This run uses the IHP SG13G2 PDK with a modified .lib file. The gates' delay, capacitance and power values were changed, so the results differ from those of the original IHP SG13G2. The other PDK files (.lef, .gds, wire RC) are unchanged.

--- src/rtl/rh_dma_seq.sv ---
`default_nettype none
// ============================================================================
// Module      : rh_dma_seq
// Description : RH11 DMA transfer sequencer. Moves one word per bus cycle
//               between the RH11 data buffer and the KS10 bus until WC wraps.
// Revision    : 1.0 - initial release
// ============================================================================
module rh_dma_seq #(
    parameter int TIMEOUT = 255
) (
    input  logic        clk,
    input  logic        rst,
    input  logic        devRESET,
    input  logic        rhCLR,
    input  logic        rhGO,
    input  logic        rhDIR,
    input  logic [15:0] rhWC,
    input  logic        dbufEMPTY,
    input  logic        dbufFULL,
    input  logic        dmaACK,
    output logic        dmaREQ,
    output logic        dmaWR,
    output logic        dbufPOP,
    output logic        dbufPUSH,
    output logic        rhINCWC,
    output logic        rhINCBA,
    output logic        xferBUSY,
    output logic        xferDONE,
    output logic        nxmERR
);

    generate
        if (TIMEOUT < 1 || TIMEOUT > 255) begin : g_bad_timeout
            $error("rh_dma_seq: TIMEOUT must be in 1..255");
        end
    endgenerate

    localparam logic [7:0]  c_TIMEOUT_CNT = 8'(TIMEOUT);
    localparam logic [15:0] c_LAST_WC     = 16'hFFFE;

    typedef enum logic [2:0] {
        ST_IDLE    = 3'd0,
        ST_WAITBUF = 3'd1,
        ST_REQ     = 3'd2,
        ST_INC     = 3'd3,
        ST_DONE    = 3'd4
    } state_t;

    state_t     r_state;
    logic [7:0] r_tocnt;
    logic       r_dir;
    logic       r_last;
    logic       r_req;
    logic       r_pop;
    logic       r_push;
    logic       r_incwc;
    logic       r_incba;
    logic       r_busy;
    logic       r_done;
    logic       r_nxm;

    logic       w_bufrdy;
    logic [7:0] w_tocnt_nxt;

    // Readiness: a bus write needs data to pop, a bus read needs room to push.
    assign w_bufrdy    = rhDIR ? ~dbufEMPTY : ~dbufFULL;
    assign w_tocnt_nxt = r_tocnt + 8'd1;

    always_ff @(posedge clk or negedge rst) begin
        if (!rst) begin
            r_state <= ST_IDLE;
            r_tocnt <= 8'd0;
            r_dir   <= 1'b0;
            r_last  <= 1'b0;
            r_req   <= 1'b0;
            r_pop   <= 1'b0;
            r_push  <= 1'b0;
            r_incwc <= 1'b0;
            r_incba <= 1'b0;
            r_busy  <= 1'b0;
            r_done  <= 1'b0;
            r_nxm   <= 1'b0;
        end else begin
            r_pop   <= 1'b0;
            r_push  <= 1'b0;
            r_incwc <= 1'b0;
            r_incba <= 1'b0;
            r_done  <= 1'b0;
            if (devRESET || rhCLR) begin
                r_state <= ST_IDLE;
                r_req   <= 1'b0;
                r_busy  <= 1'b0;
                r_nxm   <= 1'b0;
            end else begin
                case (r_state)
                    ST_IDLE: begin
                        if (rhGO) begin
                            r_dir   <= rhDIR;
                            r_nxm   <= 1'b0;
                            r_busy  <= 1'b1;
                            r_state <= ST_WAITBUF;
                        end
                    end
                    ST_WAITBUF: begin
                        if (w_bufrdy) begin
                            r_tocnt <= 8'd0;
                            r_req   <= 1'b1;
                            r_state <= ST_REQ;
                        end
                    end
                    ST_REQ: begin
                        if (dmaACK) begin
                            r_last  <= (rhWC == c_LAST_WC);
                            r_req   <= 1'b0;
                            r_incwc <= 1'b1;
                            r_incba <= 1'b1;
                            r_pop   <= r_dir;
                            r_push  <= ~r_dir;
                            r_state <= ST_INC;
                        end else if (w_tocnt_nxt == c_TIMEOUT_CNT) begin
                            // Non-existent memory: abandon the word, no strobes.
                            r_tocnt <= w_tocnt_nxt;
                            r_nxm   <= 1'b1;
                            r_req   <= 1'b0;
                            r_done  <= 1'b1;
                            r_state <= ST_DONE;
                        end else begin
                            r_tocnt <= w_tocnt_nxt;
                        end
                    end
                    ST_INC: begin
                        if (r_last) begin
                            r_done  <= 1'b1;
                            r_state <= ST_DONE;
                        end else begin
                            r_state <= ST_WAITBUF;
                        end
                    end
                    ST_DONE: begin
                        r_busy  <= 1'b0;
                        r_state <= ST_IDLE;
                    end
                    default: begin
                        r_req   <= 1'b0;
                        r_busy  <= 1'b0;
                        r_state <= ST_IDLE;
                    end
                endcase
            end
        end
    end

    assign dmaREQ   = r_req;
    assign dmaWR    = r_dir;
    assign dbufPOP  = r_pop;
    assign dbufPUSH = r_push;
    assign rhINCWC  = r_incwc;
    assign rhINCBA  = r_incba;
    assign xferBUSY = r_busy;
    assign xferDONE = r_done;
    assign nxmERR   = r_nxm;

endmodule
`default_nettype wire

--- config.mk ---
export PLATFORM = ihp-sg13g2
export DESIGN_NAME = rh_dma_seq
export DESIGN_NICKNAME = d
export VERILOG_FILES = /design/src/rtl/rh_dma_seq.sv
export SDC_FILE = /design/constraint.sdc
export NUM_CORES = 1
export LEC_CHECK = 0
export ABC_AREA = 1
export BUFFER_PORTS_ARGS = -buffer_cell sg13g2_buf_2
export CORE_MARGIN = 22
export CORE_UTILIZATION = 35
export DETAILED_ROUTE_END_ITERATION = 8
export LIB_FILES = /design/modified/sg13g2_stdcell_typ_1p20V_25C.lib
export PLACE_DENSITY = 0.59
export SYNTH_ARGS = -nofsm -noshare
export SYNTH_HDL_FRONTEND = slang
export SYNTH_SLANG_ARGS = --single-unit
--- constraint.sdc ---
create_clock -name clk -period 0.9 [get_ports clk]
set_input_delay 0.135 -clock clk [delete_from_list [all_inputs] [get_ports clk]]
set_output_delay 0.135 -clock clk [all_outputs]
set_load 0.02 [all_outputs]
--- ihp-sg13g2_excerpts/config.mk ---
# From ihp-sg13g2/config.mk (excerpt)
# The design's config.mk overrides what is set with ?=.
export DONT_USE_CELLS += \
sg13g2_lgcp_1 \
sg13g2_sighold \
sg13g2_slgcp_1 \
sg13g2_dfrbp_2
export IO_PLACER_V ?= Metal2
export IO_PLACER_H ?= Metal3
export MIN_ROUTING_LAYER    ?= Metal2
export MAX_ROUTING_LAYER    ?= Metal5
--- ihp-sg13g2_excerpts/tech.lef ---
# From ihp-sg13g2/lef/sg13g2_tech.lef (excerpt)
LAYER Metal2
  TYPE ROUTING ;
  DIRECTION VERTICAL ;
  PITCH 0.48 ;
  WIDTH 0.20 ;
END Metal2
LAYER Metal3
  TYPE ROUTING ;
  DIRECTION HORIZONTAL ;
  PITCH 0.42 ;
  WIDTH 0.20 ;
END Metal3
LAYER Metal4
  TYPE ROUTING ;
  DIRECTION VERTICAL ;
  PITCH 0.48 ;
  WIDTH 0.20 ;
END Metal4
LAYER Metal5
  TYPE ROUTING ;
  DIRECTION HORIZONTAL ;
  PITCH 0.42 ;
  WIDTH 0.20 ;
END Metal5
# From ihp-sg13g2/lef/sg13g2_stdcell.lef (excerpt)
SITE CoreSite
  CLASS CORE ;
  SIZE 0.48 BY 3.78 ;
END CoreSite
--- ihp-sg13g2_excerpts/setRC.tcl ---
# From ihp-sg13g2/setRC.tcl (excerpt)
# Resistance in kohm and capacitance in pF, per um of wire. Final timing uses extracted values instead.
set_layer_rc -layer Metal2 -resistance 2.53519E-03 -capacitance 1.69121E-04
set_layer_rc -layer Metal3 -resistance 1.54329E-03 -capacitance 1.82832E-04
set_layer_rc -layer Metal4 -resistance 6.31424E-04 -capacitance 1.66454E-04
set_layer_rc -layer Metal5 -resistance 6.84051E-04 -capacitance 8.57431E-05
set_wire_rc -signal -resistance 2.07259E-03 -capacitance 1.73072E-04
set_wire_rc -clock -resistance 2.48603E-03 -capacitance 1.44812E-04
--- ihp-sg13g2_excerpts/modified/cells.lib ---
/* Modified .lib (not the original IHP SG13G2 values) */
/* An excerpt, not the whole library; the values are the modified ones that the flow read. It holds,
   for a selection of cell families, the type with the most instances after synthesis of run 1. Some
   cells of the worst setup path after synthesis of run 1 are included. Some of that path's arcs
   have their delay table, with only the index points near the path's slews and loads. The other
   tables are samples, cut to their first index points. Other cells, attributes and tables are
   omitted. */
/* /design/modified/sg13g2_stdcell_typ_1p20V_25C.lib (modified) */
library (sg13g2_stdcell_typ_1p20V_25C) {
  delay_model : table_lookup;
  capacitive_load_unit (1,pf);
  leakage_power_unit : "1pW";
  time_unit : "1ns";
  voltage_unit : "1V";
  nom_voltage : 1.2;
  power_lut_template (POWER_7x7ds1) {
    variable_1 : input_transition_time;
    variable_2 : total_output_net_capacitance;
  }
  lu_table_template (TIMING_DELAY_7x7ds1) {
    variable_1 : input_net_transition;
    variable_2 : total_output_net_capacitance;
  }
  power_lut_template (passive_POWER_7x1ds1) {
    variable_1 : input_transition_time;
  }
  cell (sg13g2_a21oi_1) {
    area : 9.072;
    cell_leakage_power : 153.399;
    pin (Y) {
      direction : "output";
      function : "!((A1*A2)+B1)";
      max_capacitance : 0.3;
      timing () {
        related_pin : "A1";
        timing_sense : negative_unate;
        timing_type : combinational;
        cell_rise (TIMING_DELAY_7x7ds1) {
          index_1 ("0.0186, 0.0966, 0.174");
          index_2 ("0.001, 0.0234, 0.039");
          values ( \
            "0.0347135, 0.13224, 0.198865", \
            "0.0537594, 0.15626, 0.223198", \
            "0.0641851, 0.176454, 0.244244" \
          );
        }
      }
      internal_power () {
        related_pin : "B1";
        rise_power (POWER_7x7ds1) {
          index_1 ("0.0186, 0.0966, 0.174");
          index_2 ("0.001, 0.0234, 0.039");
          values ( \
            "0.0035056, 0.00420504, 0.00414052", \
            "0.00341268, 0.00381602, 0.0038911", \
            "0.00365341, 0.00369635, 0.00378937" \
          );
        }
      }
    }
    pin (A1) {
      direction : "input";
      capacitance : 0.00259197;
    }
    pin (A2) {
      direction : "input";
      capacitance : 0.00262256;
    }
    pin (B1) {
      direction : "input";
      capacitance : 0.00247533;
    }
  }
  cell (sg13g2_buf_1) {
    area : 7.2576;
    cell_leakage_power : 183.126;
    pin (X) {
      direction : "output";
      function : "A";
      max_capacitance : 0.3;
      timing () {
        related_pin : "A";
        timing_sense : positive_unate;
        timing_type : combinational;
        cell_rise (TIMING_DELAY_7x7ds1) {
          index_1 ("0.0186, 0.0966");
          index_2 ("0.001, 0.0234, 0.039");
          values ( \
            "0.0457248, 0.10609, 0.14618", \
            "0.0763364, 0.13729, 0.177445" \
          );
        }
      }
    }
    pin (A) {
      direction : "input";
      capacitance : 0.00196915;
    }
  }
  cell (sg13g2_dfrbpq_1) {
    area : 48.9888;
    cell_leakage_power : 541.147;
    pin (Q) {
      direction : "output";
      function : "IQ";
      max_capacitance : 0.3;
      timing () {
        related_pin : "CLK";
        timing_sense : non_unate;
        timing_type : rising_edge;
        cell_rise (TIMING_DELAY_7x7ds1) {
          index_1 ("0.0186, 0.0966");
          index_2 ("0.001, 0.0234, 0.039");
          values ( \
            "0.173506, 0.245927, 0.294008", \
            "0.21521, 0.288269, 0.336479" \
          );
        }
      }
    }
    pin (CLK) {
      direction : "input";
      capacitance : 0.00290816;
      internal_power () {
        rise_power (passive_POWER_7x1ds1) {
          index_1 ("0.0186, 0.0966");
          values ( \
            "0.0124829, 0.0120464" \
          );
        }
      }
    }
    pin (D) {
      direction : "input";
      capacitance : 0.0014906;
    }
    pin (RESET_B) {
      direction : "input";
      capacitance : 0.00534099;
    }
    ff (IQ,IQN) {
      clear : "RESET_B'";
      clocked_on : "CLK";
      next_state : "D";
    }
  }
  cell (sg13g2_inv_1) {
    area : 5.4432;
    cell_leakage_power : 52.9227;
    pin (Y) {
      direction : "output";
      function : "!(A)";
      max_capacitance : 0.3;
      timing () {
        related_pin : "A";
        timing_sense : negative_unate;
        timing_type : combinational;
        cell_rise (TIMING_DELAY_7x7ds1) {
          index_1 ("0.0186, 0.0966, 0.174");
          index_2 ("0.001, 0.0234");
          values ( \
            "0.0183026, 0.0755582", \
            "0.0354517, 0.113367", \
            "0.0440188, 0.143317" \
          );
        }
      }
    }
    pin (A) {
      direction : "input";
      capacitance : 0.00249468;
    }
  }
  cell (sg13g2_nand2b_2) {
    area : 14.5152;
    pin (Y) {
      direction : "output";
      function : "!(!A_N*B)";
      max_capacitance : 0.6;
      timing () {
        related_pin : "A_N";
        timing_sense : positive_unate;
        timing_type : combinational;
        cell_fall (TIMING_DELAY_7x7ds1) {
          index_1 ("0.0186, 0.0966, 0.174");
          index_2 ("0.001, 0.0468");
          values ( \
            "0.074108, 0.165645", \
            "0.107701, 0.199435", \
            "0.130714, 0.223578" \
          );
        }
      }
    }
    pin (A_N) {
      direction : "input";
      capacitance : 0.00224367;
    }
    pin (B) {
      direction : "input";
      capacitance : 0.00572797;
    }
  }
  cell (sg13g2_nand3_1) {
    area : 9.072;
    cell_leakage_power : 147.342;
    pin (Y) {
      direction : "output";
      function : "!(A*B*C)";
      max_capacitance : 0.3;
    }
    pin (A) {
      direction : "input";
      capacitance : 0.00293737;
    }
    pin (B) {
      direction : "input";
      capacitance : 0.00306968;
    }
    pin (C) {
      direction : "input";
      capacitance : 0.00303875;
    }
  }
  cell (sg13g2_nor2_1) {
    area : 7.2576;
    cell_leakage_power : 141.799;
    pin (Y) {
      direction : "output";
      function : "!(A+B)";
      max_capacitance : 0.3;
      timing () {
        related_pin : "B";
        timing_sense : negative_unate;
        timing_type : combinational;
        cell_fall (TIMING_DELAY_7x7ds1) {
          index_1 ("0.0186, 0.0966, 0.174");
          index_2 ("0.001, 0.0234, 0.039");
          values ( \
            "0.0146989, 0.0494062, 0.0725014", \
            "0.0289417, 0.0802533, 0.105318", \
            "0.0365442, 0.103285, 0.132786" \
          );
        }
      }
      internal_power () {
        related_pin : "B";
        rise_power (POWER_7x7ds1) {
          index_1 ("0.0186, 0.0966, 0.174");
          index_2 ("0.001, 0.0234");
          values ( \
            "0.00221144, 0.00262507", \
            "0.00212886, 0.0023743", \
            "0.00228141, 0.00235241" \
          );
        }
      }
    }
    pin (A) {
      direction : "input";
      capacitance : 0.00301027;
    }
    pin (B) {
      direction : "input";
      capacitance : 0.00288987;
    }
  }
  cell (sg13g2_o21ai_1) {
    area : 9.072;
    cell_leakage_power : 160.833;
    pin (Y) {
      direction : "output";
      function : "!((A1+A2)*B1)";
      max_capacitance : 0.3;
      timing () {
        related_pin : "A1";
        timing_sense : negative_unate;
        timing_type : combinational;
        cell_rise (TIMING_DELAY_7x7ds1) {
          index_1 ("0.0186, 0.0966");
          index_2 ("0.001, 0.0234");
          values ( \
            "0.0755309, 0.252699", \
            "0.107744, 0.289316" \
          );
        }
      }
    }
    pin (A1) {
      direction : "input";
      capacitance : 0.00374242;
    }
    pin (A2) {
      direction : "input";
      capacitance : 0.00370807;
    }
    pin (B1) {
      direction : "input";
      capacitance : 0.00356269;
    }
  }
}
# results with the modified .lib
Use of the excerpt's cells after synthesis of run 1:

Cells by type
* nor2_1: number 25, area of all instances 181.4 µm²
* inv_1: number 25, area of all instances 136.1 µm²
* dfrbpq_1: number 20, area of all instances 979.8 µm²
* a21oi_1: number 16, area of all instances 145.2 µm²
* nand3_1: number 7, area of all instances 63.5 µm²
* nand2b_2: number 1, area of all instances 14.5 µm²
* o21ai_1: number 1, area of all instances 9.1 µm²
* buf_1: number 1, area of all instances 7.3 µm²
* types not in the excerpt (11): number 50, area of all instances 497.1 µm²
* total: number 146, area of all instances 2033.9 µm²

Worst setup path after synthesis of run 1, arc by arc:

No wires, ideal clock.

* kind: register to register
* launch clock arrival: 0.0000 ns

Arc by arc
* dfrbpq_1: arc CLK -> Q, edge in and out rise -> rise, input slew 0.0000 ns, fanout 5, output load 0.0180 pF, arc delay 0.2184 ns, arrival at the output 0.2184 ns
* nand3_1: arc C -> Y, edge in and out rise -> fall, input slew 0.0915 ns, fanout 4, output load 0.0140 pF, arc delay 0.1434 ns, arrival at the output 0.3618 ns
* nor2_2: arc B -> Y, edge in and out fall -> rise, input slew 0.1228 ns, fanout 2, output load 0.0086 pF, arc delay 0.0570 ns, arrival at the output 0.4188 ns
* nor2_2: arc B -> Y, edge in and out rise -> fall, input slew 0.0474 ns, fanout 2, output load 0.0076 pF, arc delay 0.0248 ns, arrival at the output 0.4436 ns
* nand2b_2: arc A_N -> Y, edge in and out fall -> fall, input slew 0.0198 ns, fanout 6, output load 0.0188 pF, arc delay 0.1101 ns, arrival at the output 0.5537 ns
* nor2_2: arc B -> Y, edge in and out fall -> rise, input slew 0.0628 ns, fanout 3, output load 0.0081 pF, arc delay 0.0446 ns, arrival at the output 0.5984 ns
* nor2_1: arc B -> Y, edge in and out rise -> fall, input slew 0.0392 ns, fanout 1, output load 0.0023 pF, arc delay 0.0206 ns, arrival at the output 0.6190 ns
* nand2b_1: arc A_N -> Y, edge in and out fall -> fall, input slew 0.0212 ns, fanout 1, output load 0.0024 pF, arc delay 0.0616 ns, arrival at the output 0.6806 ns
* inv_1: arc A -> Y, edge in and out fall -> rise, input slew 0.0282 ns, fanout 1, output load 0.0015 pF, arc delay 0.0217 ns, arrival at the output 0.7022 ns

* arrival: 0.7022 ns
* required time: 0.7736 ns
* slack: 0.0713 ns

# results with the modified .lib
==> results of run 1 <==
cell type report:
cell class              instances  area share [%]
clock buffers                   5            2.79
inverters                      28            6.14
multi-input cells              97            35.3
flip-flops and latches         20            38.2
repair buffers                 54            17.5
metrics by stage:
step           power (mW)  setup TNS [ns]  instances  hold WS [ns]  cell area, µm²
3_5_place_dp         1.88        -0.00675        188         0.265            2400
2_1_floorplan        1.75               0        146         0.223            2030
4_1_cts              2.28        -0.00368        194         0.109            2490
3_3_place_gp         1.87        -0.00942        188         0.266            2400
6_report             2.28               0        204         0.123            2600
5_1_grt              2.38          -0.229        204         0.113            2600
kinds of logic after synthesis:
| family | count (synthesis) |
|---|---|
| buf+inv | 29 |
| compound gates | 19 |
| flops | 20 |
| simple gates | 78 |
cell usage after synthesis, types with 3 or more instances:
cell,count,area share (%)
nor2_2,9,4.8
nand3_1,7,3.1
dfrbpq_1,20,48
inv_2,3,1.1
a21oi_1,16,7.1
nand4_1,4,2.1
inv_1,25,6.7
nor2b_1,6,2.7
nand2_2,3,1.6
nor3_1,7,3.1
nor2_1,25,8.9
nor3_2,3,2.4
nor4_1,4,2.1
nand2_1,7,2.5
repair_timing:
item	4_1_cts	5_1_grt
setup endpoints to repair	4	10
gates cloned	0	0
pin swaps	1	9
resized for setup	4	12
setup buffers	1	10
state kept, by name, indices dropped and copies added (netlist names):
signal	count
r_tocnt	8
dbufPOP	1
dmaREQ	1
xferDONE	1
xferBUSY	1
nxmERR	1
dmaWR	1
dbufPUSH	1
r_state	3
rhINCBA	1
r_last	1
worst paths after layout:
check | to | slack (ns) | depth (start not counted)
min in group asynchronous | r_state[0] | 0.19 | 1
max reg2reg | r_tocnt[2] | 0.03 | 8
min reg2reg | dbufPUSH | 0.28 | 1
min | dmaWR | 0.12 | 3
max | r_tocnt[2] | 0.03 | 8
max in group asynchronous | xferDONE | 0.42 | 2
power by group through the flow:
stage	registers (mW)	logic [mW]	clock network [mW]
2_1_floorplan	1.58	0.168	0
3_3_place_gp	1.57	0.298	0
4_1_cts	1.57	0.306	0.397
5_1_grt	1.59	0.366	0.428
6_report	1.58	0.330	0.370
3_5_place_dp	1.58	0.302	0
routing by layer:
| layer | vias to the layer above | wire length, µm | track usage (%) |
|---|---|---|---|
| Metal3 | 19 | 1660 | 6.32 |
| Metal2 | 461 | 2580 | 11.3 |
| Metal1 | 602 | - | - |
| Metal4 | 0 | 86 | 0 |
| Metal5 | - | 0 | 0 |
worst register-to-register path, stage by stage (launching register included):
cell	delay, ns
dfrbpq_2	0.22
inv_2	0.03
nand3_1	0.11
nor2_2	0.06
nor2_2	0.03
nand2b_2	0.13
buf_1	0.09
a21oi_1	0.06
inv_1	0.03
==> flow_summary.yaml, run 1 <==
clock_tree:
  clkSinkCount: 20
  postCtsHoldBufs: 0
  clock_latency_ns: 0.17
  numCtsBuffers: 5
  clockBufferDepth: 2
  clk_pin_slew_ns: 0.04
  root_buffer: "buf_4"
  cts_htree_levels: 2
  cts_tree: "done"
yosys:
  yosysUniqueCellTypes: 19
  synthMuxAreaShare_pct: 0
  synth_comb_area_leader: "simple AND/OR/NAND/NOR gates"
  synth_compound_area_share_pct: 8.65
  synth_xor_area_share_pct: 0
  avgSynthCellArea_um2: 13.9
  yosysWarnings: 1
  netlist_area_um2: 2030
  yosys.area_share.simple_pct: 35.1
  synth.yosys.seq_area_share_pct: 48.2
  synthCells: 146
  syn-num-nets: 171
  ys_ff_latch: 20
  synth-main-ff-cell: "dfrbpq_1"
finish:
  num-fill-cells: 345
  final_common_cell: "buf_2"
  nets: 231
  multi_input_area_um2: 918
  finish.utilization_pct: 47.7
  diodes: 0
  regArea_um2: 994
  area_growth_pct: 27.8
  layout_common_cells: "buf_2 (35), inv_1 (24), nor2_1 (22), buf_1 (19), a21oi_1 (14)"
  drive_gt1_share_pct: 36.3
worst_setup_path:
  worst-path-buf-inv: 3
  cp-end-kind: "flip-flop"
  critPathKind: "reg -> reg"
  cp_max_fo: 6
  crit_chain: "inv_2, nand3_1, nor2_2, nor2_2, nand2b_2, buf_1, a21oi_1, inv_1"
  critPathLaunchType: "flip-flop"
  cp_slowest_cell: "dfrbpq_2"
  required_ns: 0.95
  crit_family: "simple AND/OR/NAND/NOR gates"
  cp_data_arrival_time_ns: 0.92
  rr_startpoint: "r_state[1]"
  max_stage_delay_ns: 0.22
  crit_start: "r_state[1]"
  path_common_cell: "nor2_2"
detailed_routing:
  first_pass_iters: 4
  dr_total_vias: 1082
  drc: 0
  wirelength_um: 4320
  avgRoutedWirePerCell_um: 21.2
  vias_per_cell: 5.30
  drtIter0Drc: 56
  drtAntennaViolNets: 0
place:
  portBuffers: 33
  gp_congestion: 0.503
  dp_hpwl_um: 3420
  dpl_worst_slack_ns: -0.00675
power_and_ir_drop:
  p_sw_uw: 412
  p_sw_share_pct: 18.1
  clockPowerShare_pct: 16.3
  p_per_area_nw_per_um2: 876
  p_int_mw: 1.87
  p_leak_nw: 265
  max-vdd-ir-drop_mv: 4.63
  seq_power_share_pct: 69.3
  power.share.combinational_pct: 14.5
grt:
  track_usage_pct: 4.25
  grt_start_max_net_pins: 9
  antenna_found_initial: 0
  grt_pass1_wl_um: 6570
  grt.overflow.total: 0
  grt_pass1_vias: 1057
die:
  initial_core_util_pct: 37.3
  io-pin-count: 34
  coreArea_um2: 5450
  die-area_um2: 14500
  taps: 0
  die_height_um: 120
  dieWidth_um: 120
  std_cell_rows: 19
timing:
  rsz0062_at_grt: "true"
  period_minus_slack_ns: 0.874
  tightestPinTransition_ns: 0.226
  finalMaxSlewViolations: 0
  finalHoldViolCount: 0
  max_freq_ghz: 1.14
  maxSlewHeadroom_pct: 91.0
  post-route-period-util_pct: 97.1
  postLayoutSetupSlackWorst_ns: 0.0264
  finClkSkew_ns: 0.00374
  fanout_violations: 0
  finalSetupViolations: 0
run_status:
  status: "completed"
hold_path:
  hold_start: "rhDIR"
  hp-class: "in -> reg"
job:
  maxCapViolations: 0
(Power assumes the default switching activity.)
==> run 2, diff against run 1 <==
PLACE_DENSITY = 0.61   (was 0.59)
clock period = 0.8 ns   (was 0.9 ns; I/O delays follow)
# results with the modified .lib
==> flow_summary.yaml, run 2 (synthesized netlist as in run 1, its figures left out) <==
clock_tree:
  clk_pin_slew_ns: 0.04
  clock_latency_ns: 0.17
  clockBufferDepth: 2
  cts_tree: "done"
  clkSinkCount: 20
  root_buffer: "buf_4"
  cts_htree_levels: 2
  numCtsBuffers: 5
  postCtsHoldBufs: 0
detailed_routing:
  drtIter0Drc: 51
  wl_metal4_um: 214
  wl_metal3_um: 1720
  avgRoutedWirePerCell_um: 20.7
  wirelength_um: 5000
  vias_per_cell: 5.19
  dr_total_vias: 1255
  first_pass_iters: 4
  drc: 0
  wl_metal2_um: 3060
  drtAntennaViolNets: 0
finish:
  largest_register_ffs: 8
  final_area_um2: 2950
  area_growth_pct: 44.9
  nets: 266
  top_regs: "r_tocnt (8), r_state (3)"
  finish.utilization_pct: 54.1
  regMostFlops: "r_tocnt"
  drive_gt1_share_pct: 38.0
  fin_cells: 242
  layout_common_cells: "buf_1 (52), buf_2 (40), inv_1 (22), nor2_1 (18), nor2_2 (16)"
  final_common_cell: "buf_1"
  diodes: 0
hold_path:
  hp-class: "in -> reg"
power_and_ir_drop:
  p_leak_nw: 229
  clockPowerShare_pct: 18.2
  seq_power_share_pct: 65.5
  p_int_mw: 2.17
  max-vdd-ir-drop_mv: 7.36
  power.share.combinational_pct: 16.4
  p_per_area_nw_per_um2: 914
  p_sw_share_pct: 19.4
  p_sw_uw: 523
worst_setup_path:
  cp_slowest_cell: "dfrbpq_2"
  cp-end-kind: "flip-flop"
  cp_data_arrival_time_ns: 0.94
  max_stage_delay_ns: 0.22
  critPathKind: "reg -> reg"
  crit_chain: "inv_2, nand3_1, nor2_2, nor2_2, nor3_2, buf_2, buf_2, a22oi_1"
  cp_max_fo: 3
  required_ns: 0.84
  critPathLaunchType: "flip-flop"
timing:
  period_minus_slack_ns: 0.895
  maxSlewHeadroom_pct: 94.5
  whs_ns: 0.105
  fanout_violations: 0
  setup_tns_ns: -0.955
  finalHoldViolCount: 0
  post-route-period-util_pct: 112
  finalSetupViolations: 14
  max_freq_ghz: 1.12
  postLayoutSetupSlackWorst_ns: -0.0954
  tightestPinTransition_ns: 0.138
  finClkSkew_ns: 0.00488
  rsz0062_at_grt: "true"
  finalMaxSlewViolations: 0
run_status:
  violations: "negative setup slack"
  status: "finished, violations left"
die:
  initial_core_util_pct: 37.3
  io-pin-count: 34
  std_cell_rows: 19
  die_height_um: 120
  taps: 0
  die-area_um2: 14500
  coreArea_um2: 5450
  dieWidth_um: 120
grt:
  track_usage_pct: 4.75
  grt.overflow.total: 0
  grt_pass1_vias: 1244
  grt_start_max_net_pins: 9
  grt_pass1_wl_um: 7440
  antenna_found_initial: 0
place:
  dp_hpwl_um: 3800
  dp.cells: 221
  gp_congestion: 0.516
  portBuffers: 33
  place_area_um2: 2650
job:
  maxCapViolations: 0
==> run 2: stage by stage <==
step	worst slack [ns]	total power, mW
global placement	-0.0640	2.15
detailed placement	-0.0842	2.16
global route	-0.150	2.80
floorplan	-0.0118	1.98
CTS	-0.0804	2.67
finish	-0.0954	2.69
==> run 2: power groups by stage <==
stage | sequential (mW) | clock [mW] | combinational (mW)
after CTS | 1.76 | 0.506 | 0.406
after detailed placement | 1.78 | 0 | 0.388
after global placement | 1.77 | 0 | 0.380
after global routing | 1.77 | 0.540 | 0.487
after floorplan | 1.79 | 0 | 0.188
final | 1.76 | 0.490 | 0.441
==> run 2: critical path: cells and delay by family (launching register included) <==
kind | cells | cell delay [ns]
simple gates | 4 | 0.30
flops | 1 | 0.22
buf+inv | 3 | 0.21
compound gates | 1 | 0.05
==> run 2: worst paths after layout <==
check	depth (start not counted)	end	start	slack, ns
setup / recovery	8	r_tocnt[5]	r_state[2]	-0.1
hold / removal	3	dmaWR	rhDIR	0.11
setup reg to reg	8	r_tocnt[5]	r_state[2]	-0.1
hold reg to reg	1	dbufPUSH	dmaWR	0.27
max in group asynchronous	2	r_tocnt[0]	rst	0.43
min in group asynchronous	1	r_state[0]	rst	0.20
==> run 2: metal layers <==
layer	part of all wire, %	vias up	global-route usage (%)
Metal2	61	549	13.4
Metal5	0	-	0
Metal4	4.3	0	0
Metal3	34	27	6.52
Metal1	-	679	-
==> run 2: what timing repair did <==
item,4_1_cts,5_1_grt
setup buffers,9,6
pin swaps,7,7
resized for setup,12,16
setup endpoints to repair,14,19
==> run 2: layout make-up <==
cell class              count  area (µm²)
flip-flops and latches     20         992
clock buffers               8        94.3
repair buffers             89         719
inverters                  28         163
multi-input cells          97         978
fillers                   362        2500
==> run 3, diff against run 2 <==
ABC_AREA = default   (was 1)
PLACE_DENSITY = 0.62   (was 0.61)
# results with the modified .lib
==> flow_summary.yaml, run 3 <==
yosys:
  avgSynthCellArea_um2: 16.4
  syn-num-nets: 141
  yosys.area_share.simple_pct: 29.7
  synth_common_cells: "dfrbpq_1 (20), o21ai_1 (15), nor2_1 (13)"
  yosysMostFrequentCell: "dfrbpq_1"
  synth.yosys.seq_area_share_pct: 51.6
  synthCells: 116
  synth_xor_area_share_pct: 0.765
  yosysUniqueCellTypes: 24
  yosysWarnings: 1
  ys_ff_latch: 20
  synth_compound_area_share_pct: 11.0
  synth_top_area_cell: "dfrbpq_1"
  netlist_area_um2: 1900
  synth_comb_area_leader: "simple AND/OR/NAND/NOR gates"
  synth_top_area_share_pct: 51.6
  synth-main-ff-cell: "dfrbpq_1"
  synthMuxAreaShare_pct: 3.06
  yosys-top-cells-area: "dfrbpq_1 (52%), o21ai_1 (7.2%), nor2_1 (5.0%), nand4_1 (4.0%), a21oi_1 (3.8%)"
timing:
  maxSlewHeadroom_pct: 94.6
  finalMaxSlewViolations: 0
  fanout_violations: 0
  finClkSkew_ns: 0.00276
  tightestPinTransition_ns: 0.136
  finalHoldViolCount: 0
  whs_ns: 0.200
  postLayoutSetupSlackWorst_ns: -0.187
  max_freq_ghz: 1.01
  post-route-period-util_pct: 123
  rsz0062_at_grt: "true"
  finalSetupViolations: 18
  period_minus_slack_ns: 0.987
worst_setup_path:
  cp_slowest_cell: "dfrbpq_2"
  required_ns: 0.84
  critPathKind: "reg -> reg"
  cp_max_fo: 4
  cp_data_arrival_time_ns: 1.03
  critPathLaunchType: "flip-flop"
  crit_chain: "nand2b_2, buf_2, nor2_1, o21ai_1, buf_2, buf_1, o21ai_1, nand2_1"
  cp-end-kind: "flip-flop"
  max_stage_delay_ns: 0.22
run_status:
  violations: "negative setup slack"
  status: "finished, violations left"
clock_tree:
  clkSinkCount: 20
  cts_htree_levels: 2
  clk_pin_slew_ns: 0.04
  root_buffer: "buf_4"
  cts_tree: "done"
  clock_latency_ns: 0.17
  clockBufferDepth: 2
  numCtsBuffers: 5
  postCtsHoldBufs: 0
place:
  dp.cells: 188
  dp_hpwl_um: 3470
  gp_congestion: 0.504
  place_area_um2: 2480
  portBuffers: 33
hold_path:
  hp-class: "in -> async"
die:
  die_height_um: 118
  std_cell_rows: 19
  dieWidth_um: 118
  coreArea_um2: 5270
  io-pin-count: 34
  taps: 0
  initial_core_util_pct: 36.0
  die-area_um2: 13800
finish:
  top_regs: "r_tocnt (8), r_state (3)"
  num-fill-cells: 314
  largest_register_ffs: 8
  nets: 233
  layout_common_cells: "buf_2 (44), buf_1 (44), dfrbpq_1 (18), o21ai_1 (15), nor2_1 (12)"
  finish.utilization_pct: 51.3
  area_growth_pct: 42.6
  diodes: 0
  final_area_um2: 2710
  regMostFlops: "r_tocnt"
  fin_cells: 206
  drive_gt1_share_pct: 30.6
grt:
  grt.overflow.total: 0
  grt_pass1_wl_um: 6520
  track_usage_pct: 4.33
  antenna_found_initial: 0
  grt_pass1_vias: 1080
  grt_start_max_net_pins: 9
power_and_ir_drop:
  max-vdd-ir-drop_mv: 5.28
  p_sw_uw: 387
  p_leak_nw: 247
  p_per_area_nw_per_um2: 884
  seq_power_share_pct: 70.2
  p_sw_share_pct: 16.2
  clockPowerShare_pct: 17.4
  power.share.combinational_pct: 12.4
  p_int_mw: 2.01
detailed_routing:
  vias_per_cell: 5.43
  avgRoutedWirePerCell_um: 21.2
  drtIter0Drc: 50
  dr_total_vias: 1119
  drtAntennaViolNets: 0
  wirelength_um: 4380
  first_pass_iters: 4
  drc: 0
job:
  maxCapViolations: 0
run 3: cell families after synthesis:
| family | after synthesis |
|---|---|
| simple gates | 60 |
| flops | 20 |
| buf+inv | 9 |
| mux | 3 |
| xor+xnor | 1 |
| compound gates | 23 |
run 3: power by group through the flow:
stage / clock, mW / combinational, mW / sequential [mW]
floorplan: 0 / 0.130 / 1.70
global placement: 0 / 0.273 / 1.69
detailed placement: 0 / 0.279 / 1.69
CTS: 0.429 / 0.288 / 1.68
global route: 0.461 / 0.324 / 1.68
finish: 0.418 / 0.297 / 1.68
run 3: path summary, 6_finish.rpt:
kind	endpoint	slack, ns	depth (start not counted)	start
worst min register to register	xferBUSY	0.28	2	xferBUSY
min in group clk	r_last	0.21	4	rhWC[8]
worst min-delay path	r_tocnt[1]	0.20	1	rst
max in group asynchronous	rhINCBA	0.41	2	rst
worst max register to register	r_tocnt[6]	-0.19	8	r_state[1]
worst max-delay path	r_tocnt[6]	-0.19	8	r_state[1]
run 3: final cells by class:
cell class | instances | area [µm²] | area share (%)
timing repair buffer | 89 | 742 | 27.4
clock buffer | 5 | 72.6 | 2.68
sequential | 20 | 983 | 36.3
inverter | 5 | 27.2 | 1.01
multi-input combinational | 87 | 882 | 32.6
run 3: metrics by stage:
stage,TNS (ns),power (mW),worst slack [ns]
final,-2.05,2.39,-0.187
after global routing,-3.12,2.47,-0.239
after CTS,-1.64,2.40,-0.127
after detailed placement,-2.19,1.97,-0.241
after global placement,-1.90,1.97,-0.189
after floorplan,-0.308,1.83,-0.0668
run 3: critical path: cells and delay by family, from the launching register on:
kind            cells  cell delay, ns
compound gates      2            0.19
buf+inv             3            0.25
flops               1            0.22
simple gates        3            0.21
run 3: per-layer routing:
layer   vias up  routed length (µm)  global-route usage (%)
Metal1      607                   -                       -
Metal2      474                2620                    12.3
Metal3       38                1570                    5.87
Metal4        0                 193                       0
Metal5        -                   0                       0
run 3: what timing repair did:
action | CTS | global route
gates resized for setup | 6 | 5
setup endpoints to repair | 17 | 19
pin swaps | 8 | 5
setup buffers | 10 | 4
